### src/rtl/bcnt_pkg.sv
// bcnt_pkg: op and FSM state encodings shared by the bit-count unit.
package bcnt_pkg;

  // Op code is {clz,ctz} as presented on the request.
  typedef enum logic [1:0] {
    OP_POP  = 2'b00,
    OP_CTZ  = 2'b01,
    OP_CLZ  = 2'b10,
    OP_ZCNT = 2'b11
  } op_e;

  typedef enum logic [1:0] {
    IDLE = 2'd0,
    SCAN = 2'd1,
    DONE = 2'd2
  } state_e;

endpackage

### src/rtl/bcnt_if.sv
// bcnt_if: request/response handshake bundle for bcnt_seq.
// master = requester/consumer side, slave = bit-count unit.
interface bcnt_if #(parameter int ORDER = 5);
  localparam int W = 1 << ORDER;

  logic             in_valid;
  logic             in_ready;
  logic             clz;
  logic             ctz;
  logic [W-1:0]     in;
  logic             out_valid;
  logic             out_ready;
  logic [ORDER:0]   out;
  logic             zero;

  modport master (
    output in_valid, clz, ctz, in, out_ready,
    input  in_ready, out_valid, out, zero
  );

  modport slave (
    input  in_valid, clz, ctz, in, out_ready,
    output in_ready, out_valid, out, zero
  );
endinterface

### src/rtl/bcnt_chunk.sv
// bcnt_chunk: combinational count over one 2^CHUNK-bit chunk.
// CLZ/CTZ give leading/trailing zeros in the chunk; every other op
// gives the number of zero bits (popcount is pre-inverted upstream).
module bcnt_chunk
  import bcnt_pkg::*;
#(
  parameter int CHUNK = 3
) (
  input  logic [(1<<CHUNK)-1:0] chunk,
  input  op_e                   op,
  output logic [CHUNK:0]        cnt,
  output logic                  allz
);
  localparam int C = 1 << CHUNK;
  localparam logic [CHUNK:0] ONE = 1;

  logic run;

  // Walk the chunk in the op's direction; run drops at the first one.
  always_comb begin
    cnt  = '0;
    run  = 1'b1;
    allz = ~|chunk;
    case (op)
      OP_CLZ:
        for (int i = C - 1; i >= 0; i--) begin
          if (chunk[i]) run = 1'b0;
          if (run) cnt = cnt + ONE;
        end
      OP_CTZ:
        for (int i = 0; i < C; i++) begin
          if (chunk[i]) run = 1'b0;
          if (run) cnt = cnt + ONE;
        end
      default:
        for (int i = 0; i < C; i++)
          if (!chunk[i]) cnt = cnt + ONE;
    endcase
  end
endmodule

### src/rtl/bcnt_seq.sv
// bcnt_seq: multi-cycle bit counter, one chunk per clock.
// Build options:
//   BCNT_EARLY_EXIT_EN - clz/ctz stop at the first non-zero chunk;
//                        otherwise every op takes N scan cycles.
//   BCNT_POPCOUNT_EN   - op 00 counts ones; otherwise op 00 == zerocount.
module bcnt_seq
  import bcnt_pkg::*;
#(
  parameter int ORDER = 5,
  parameter int CHUNK = 3
) (
  input  logic    clk,
  input  logic    reset,
  bcnt_if.slave   b
);
  localparam int W  = 1 << ORDER;
  localparam int C  = 1 << CHUNK;
  localparam int N  = 1 << (ORDER - CHUNK);
  localparam int IW = (ORDER > CHUNK) ? (ORDER - CHUNK) : 1;
  localparam int AW = ORDER + 1;
  localparam logic [IW-1:0] ONE_I = 1;

  state_e          state, nstate;
  op_e             op, in_op;
  logic [W-1:0]    word, in_word;
  logic [IW-1:0]   idx, step;
  logic [AW-1:0]   acc, acc_nxt, out_r;
  logic            zero_r;
  logic [C-1:0]    chunk;
  logic [CHUNK:0]  cnt, addv;
  logic            allz, is_tz, fin;

  assign chunk = word[idx*C +: C];
  assign is_tz = (op == OP_CLZ) || (op == OP_CTZ);

  bcnt_chunk #(.CHUNK(CHUNK)) u_chunk (
    .chunk (chunk),
    .op    (op),
    .cnt   (cnt),
    .allz  (allz)
  );

`ifdef BCNT_EARLY_EXIT_EN
  assign fin  = (step == IW'(N - 1)) || (is_tz && !allz);
  assign addv = cnt;
`else
  // Sticky: after the first non-zero chunk, clz/ctz stop accumulating.
  logic hit;
  assign fin  = (step == IW'(N - 1));
  assign addv = hit ? '0 : cnt;
`endif

  assign acc_nxt = acc + AW'(addv);

  // Normalise the op at latch time so the scan only sees CLZ/CTZ/ZCNT.
  always_comb begin
    in_op   = op_e'({b.clz, b.ctz});
    in_word = b.in;
    if (in_op == OP_POP) begin
`ifdef BCNT_POPCOUNT_EN
      in_word = ~b.in;
`endif
      in_op = OP_ZCNT;
    end
  end

  // State register.
  always_ff @(posedge clk) begin
    if (reset) state <= IDLE;
    else       state <= nstate;
  end

  // Next state and handshake outputs.
  always_comb begin
    nstate      = state;
    b.in_ready  = 1'b0;
    b.out_valid = 1'b0;
    case (state)
      IDLE: begin
        b.in_ready = 1'b1;
        if (b.in_valid) nstate = SCAN;
      end
      SCAN: if (fin) nstate = DONE;
      DONE: begin
        b.out_valid = 1'b1;
        if (b.out_ready) nstate = IDLE;
      end
      default: nstate = IDLE;
    endcase
  end

  // Datapath: latch request, accumulate per chunk, register result.
  always_ff @(posedge clk) begin
    if (reset) begin
      acc    <= '0;
      out_r  <= '0;
      zero_r <= 1'b0;
      word   <= '0;
      op     <= OP_ZCNT;
      idx    <= '0;
      step   <= '0;
`ifndef BCNT_EARLY_EXIT_EN
      hit    <= 1'b0;
`endif
    end else begin
      case (state)
        IDLE: if (b.in_valid) begin
          word <= in_word;
          op   <= in_op;
          acc  <= '0;
          step <= '0;
          idx  <= (in_op == OP_CLZ) ? IW'(N - 1) : '0;
`ifndef BCNT_EARLY_EXIT_EN
          hit  <= 1'b0;
`endif
        end
        SCAN: begin
          acc <= acc_nxt;
`ifndef BCNT_EARLY_EXIT_EN
          if (is_tz && !allz) hit <= 1'b1;
`endif
          if (fin) begin
            out_r  <= acc_nxt;
            zero_r <= (acc_nxt == AW'(W));
          end else begin
            step <= step + ONE_I;
            idx  <= (op == OP_CLZ) ? idx - ONE_I : idx + ONE_I;
          end
        end
        default: ;
      endcase
    end
  end

  assign b.out  = out_r;
  assign b.zero = zero_r;
endmodule

### src/flat_wrapper.sv
// flat-port wrapper written by rule: the top's interface ports become plain ports
module bcnt_seq_flat import bcnt_pkg::*;
#(
  parameter int ORDER = 5,
  parameter int CHUNK = 3
)
  (clk, reset, b_in_valid, b_clz, b_ctz, b_in, b_out_ready, b_in_ready, b_out_valid, b_out, b_zero);
  bcnt_if #(.ORDER(ORDER)) b_i ();
  input  logic clk;
  input  logic reset;
  input wire logic [$bits(b_i.in_valid)-1:0] b_in_valid;
  input wire logic [$bits(b_i.clz)-1:0] b_clz;
  input wire logic [$bits(b_i.ctz)-1:0] b_ctz;
  input wire logic [$bits(b_i.in)-1:0] b_in;
  input wire logic [$bits(b_i.out_ready)-1:0] b_out_ready;
  output wire logic [$bits(b_i.in_ready)-1:0] b_in_ready;
  output wire logic [$bits(b_i.out_valid)-1:0] b_out_valid;
  output wire logic [$bits(b_i.out)-1:0] b_out;
  output wire logic [$bits(b_i.zero)-1:0] b_zero;
  assign b_i.in_valid = b_in_valid;
  assign b_i.clz = b_clz;
  assign b_i.ctz = b_ctz;
  assign b_i.in = b_in;
  assign b_i.out_ready = b_out_ready;
  assign b_in_ready = b_i.in_ready;
  assign b_out_valid = b_i.out_valid;
  assign b_out = b_i.out;
  assign b_zero = b_i.zero;
  bcnt_seq #(.ORDER(ORDER), .CHUNK(CHUNK)) u_core (.clk(clk), .reset(reset), .b(b_i));
endmodule
### config.mk
export PLATFORM = ihp-sg13g2
export DESIGN_NAME = bcnt_seq_flat
export DESIGN_NICKNAME = d
export VERILOG_FILES = /design/src/rtl/bcnt_pkg.sv /design/src/rtl/bcnt_if.sv /design/src/rtl/bcnt_chunk.sv /design/src/rtl/bcnt_seq.sv /design/src/flat_wrapper.sv
export SDC_FILE = /design/constraint.sdc
export NUM_CORES = 1
export LEC_CHECK = 0
export BUFFER_PORTS_ARGS = -buffer_cell sg13g2_buf_4
export CELL_PAD_IN_SITES_DETAIL_PLACEMENT = 1
export CELL_PAD_IN_SITES_GLOBAL_PLACEMENT = 1
export CORE_MARGIN = 17
export CORE_UTILIZATION = 33
export CTS_BUF_LIST = sg13g2_buf_8 sg13g2_buf_16
export CTS_CLUSTER_SIZE = 5
export DETAILED_ROUTE_END_ITERATION = 6
export GPL_TIMING_DRIVEN = 0
export HOLD_SLACK_MARGIN = 0.08
export PLACE_DENSITY = 0.73
export SLEW_MARGIN = 5
export SYNTH_ARGS = -nofsm -noshare
export SYNTH_HDL_FRONTEND = slang
export SYNTH_SLANG_ARGS = --single-unit
### constraint.sdc
create_clock -name clk -period 2.69 [get_ports clk]
set_clock_uncertainty 0.15 [all_clocks]
set_input_delay 0.269 -clock clk [delete_from_list [all_inputs] [get_ports clk]]
set_output_delay 0.269 -clock clk [all_outputs]
set_load 0.02 [all_outputs]
==> impl_metrics.toml <==
[critical_path]
max_stage_delay_ps = 270
cp_top_family = "compound AO/OA/AOI/OAI gates"
critPathKind = "flop to flop"
cp_data_required_time_ps = 2600
critPathCaptureType = "flop"
crit_chain = "buf_16 -> buf_16 -> mux4_1 -> buf_8 -> buf_4 -> nor4_2 -> a21o_1 -> nor4_2 -> a22oi_1 -> buf_2 -> buf_1 -> or3_2 -> and3_2 -> a221oi_1 -> o21ai_1 -> a221oi_1 -> a21o_1"
crit_fanout = 8
arrival_ps = 2580
critPathBufInv = 6
crit_path_top_delay_cell = "mux4_1"
r2r_slack_ps = 30
crit_path_start_kind = "flop"

[sta]
drv_fanout = 0
whs_ps = 112
fmaxAchievable_ghz = 0.375
finalCritPeriodShare = 0.991
timing.final.hold_violations = 0
worst_slew_pin_slew_ps = 225
rsz0062_at_grt = "yes"
finalMaxSlewViolations = 0
relSlewSlack = 0.910
fin_setup_tns_ps = 0
setup_viol = 0
min_period_ps = 2660

[run]
max-cap-violations = 0

[cells_and_area]
n_fill_cell = 1355
multi_input_area_sq_um = 3410
drive_gt1_frac = 0.189
fin_nets = 635
layout.area.seq_sq_um = 2650
syn2layout_area_growth_pct = 29.8
final_area_sq_um = 8420
antenna_cells = 0
final_util = 0.443

[route]
drtAntennaViolNets = 0
wirelength_microns = 15600
wl_per_cell_microns = 26.2
first_pass_iters = 4
routed_via_density = 5.81
drtIter0Drc = 144
drcViolationCount = 0
via_count = 3467

[grt]
grt_pass1_wl_microns = 24100
grt_pass1_vias = 3534
grt_overflow = 0
antenna_found_initial = 0
grt_max_degree = 9
grt_usage = 0.0687

[yosys]
yosys_warnings = 1
synth_cell_types = 36
avgSynthCellArea_sq_um = 15.2
ys_seq_area_frac = 0.408
syn_inst = 426
ys_ff_latch = 54
syn_area_sq_um = 6490

[power]
leakagePower_nw = 654
finalPower_mw = 2.24
p_per_area_nw_per_um2 = 266
ir_drop_v = 0.00547

[clocking]
cts.sinks = 54
clockBufferDepth = 2
root_buffer = "buf_8"
cts_buffers = 9
cts_tree = "done"
clkTransAtPathRegs_ps = 30
insertion_delay_ps = 180
htree_num_levels = 3

[die]
die_x_microns = 174
num_rows = 36
initial_core_util = 0.341
nWellTaps = 0
coreArea_sq_um = 19000
die_h_microns = 174
pin_count = 47
dieArea_sq_um = 30300

[placed_design]
post_dp_cell_area_sq_um = 7700
gp_congestion = 0.477
hpwl_microns = 12200
io_buffer_count = 45

[outcome]
status = "completed"

[worst_hold_path]
hold_path.class = "input pin to flop"
## per-layer routing
layer | wire, microns | track usage | up-vias
Metal5 | 0 | 0 | -
Metal4 | 154 | 0 | 0
Metal3 | 6250 | 0.0956 | 47
Metal2 | 9230 | 0.191 | 1616
Metal1 | - | - | 1804
## logic make-up after synthesis
group	share of synthesized area
simple gates	0.253
compound gates	0.155
flops	0.408
buf+inv	0.0786
xor+xnor	0.0425
mux	0.0615
other cells	0.00112
## registers in the layout, indices dropped and copies added (netlist names)
name	cells
u_core.hit	1
u_core.state	2
u_core.word	32
u_core.step	2
u_core.idx	2
u_core.b.zero	1
u_core.b.out	6
u_core.op	2
u_core.acc	6
## cell type report
type / instances / share of cell area
Clock buffer: 9 / 0.0252
Buffer: 37 / 0.0530
Multi-Input combinational cell: 323 / 0.406
Inverter: 10 / 0.00647
Timing Repair Buffer: 108 / 0.147
Tie cell: 54 / 0.0466
Sequential cell: 54 / 0.315
Clock inverter: 2 / 0.00129
## layout by cell type (no fill, tap or decap), types with 8 or more instances in the layout
cell       n
a21oi_1   54
a221oi_1   9
buf_1     67
buf_2     14
buf_4     53
buf_8     18
dfrbpq_1  53
inv_1     12
mux4_1     8
nand2_1   87
nand2b_1  10
nand3_1    9
nand3b_1   9
nor2_1    22
nor3_1     9
o21ai_1   18
tiehi     54
xnor2_1   15
## power by group
| group | switching (mW) | internal [mW] |
|---|---|---|
| registers | 0.0165 | 1.14 |
| clock network | 0.192 | 0.248 |
| logic | 0.330 | 0.310 |
## path summary, 6_finish.rpt
check                               startpoint              to  cells past startpoint
worst max-delay path             u_core.idx[0]   u_core.b.zero                     17
worst min-delay path                   b_in[5]  u_core.word[5]                      3
worst max register to register   u_core.idx[0]   u_core.b.zero                     17
worst min register to register  u_core.word[2]  u_core.word[2]                      2
## Yosys cell counts
master     n  area, sq um
and2_1     8         72.6
inv_1     10         54.4
or4_2      1         16.3
buf_8      7          165
buf_2      3         27.2
mux4_1     8          305
nor2_1    22          160
nor2b_1    8         72.6
nor2_2     3         32.7
a221oi_1   9          131
mux2_2     2         39.9
buf_4      3         43.5
a21oi_1   59          535
or2_2      1         10.9
nand3_1    9         81.6
buf_16     1         45.4
buf_1     24          174
nand2_1   89          646
dfrbpq_1  54         2650
and3_1     6         76.2
or3_2      2         29.0
nand2b_1  10         90.7
xor2_1     4         58.1
a21o_1     7         88.9
o21ai_1   18          163
nor3_1    10         90.7
nand4_1    1         10.9
nand3b_1   9          114
a22oi_1    7         75.9
a21oi_2    1         14.5
or2_1      1         9.07
and4_1     5         72.6
xnor2_1   15          218
nor4_1     5         54.4
tiehi      1         7.26
mux2_1     3         54.4
## tightest hold or removal path: stages
cell and delay [ps]:
buf_4 60, nand2_1 30, a21oi_1 50
## through the flow
stage	setup slack (ps)	instances
2_1_floorplan	240	479
3_3_place_gp	-128	524
3_5_place_dp	-734	548
4_1_cts	10.7	576
5_1_grt	-104	597
6_report	25.4	597
## repair_timing
action,CTS,global route
resized for setup,19,23
pin swaps,14,23
hold buffers,0,0
gates cloned,0,0
setup buffers,18,22
endpoints found under the setup margin,13,8
Note: power is estimated with default switching activity, not from simulation.
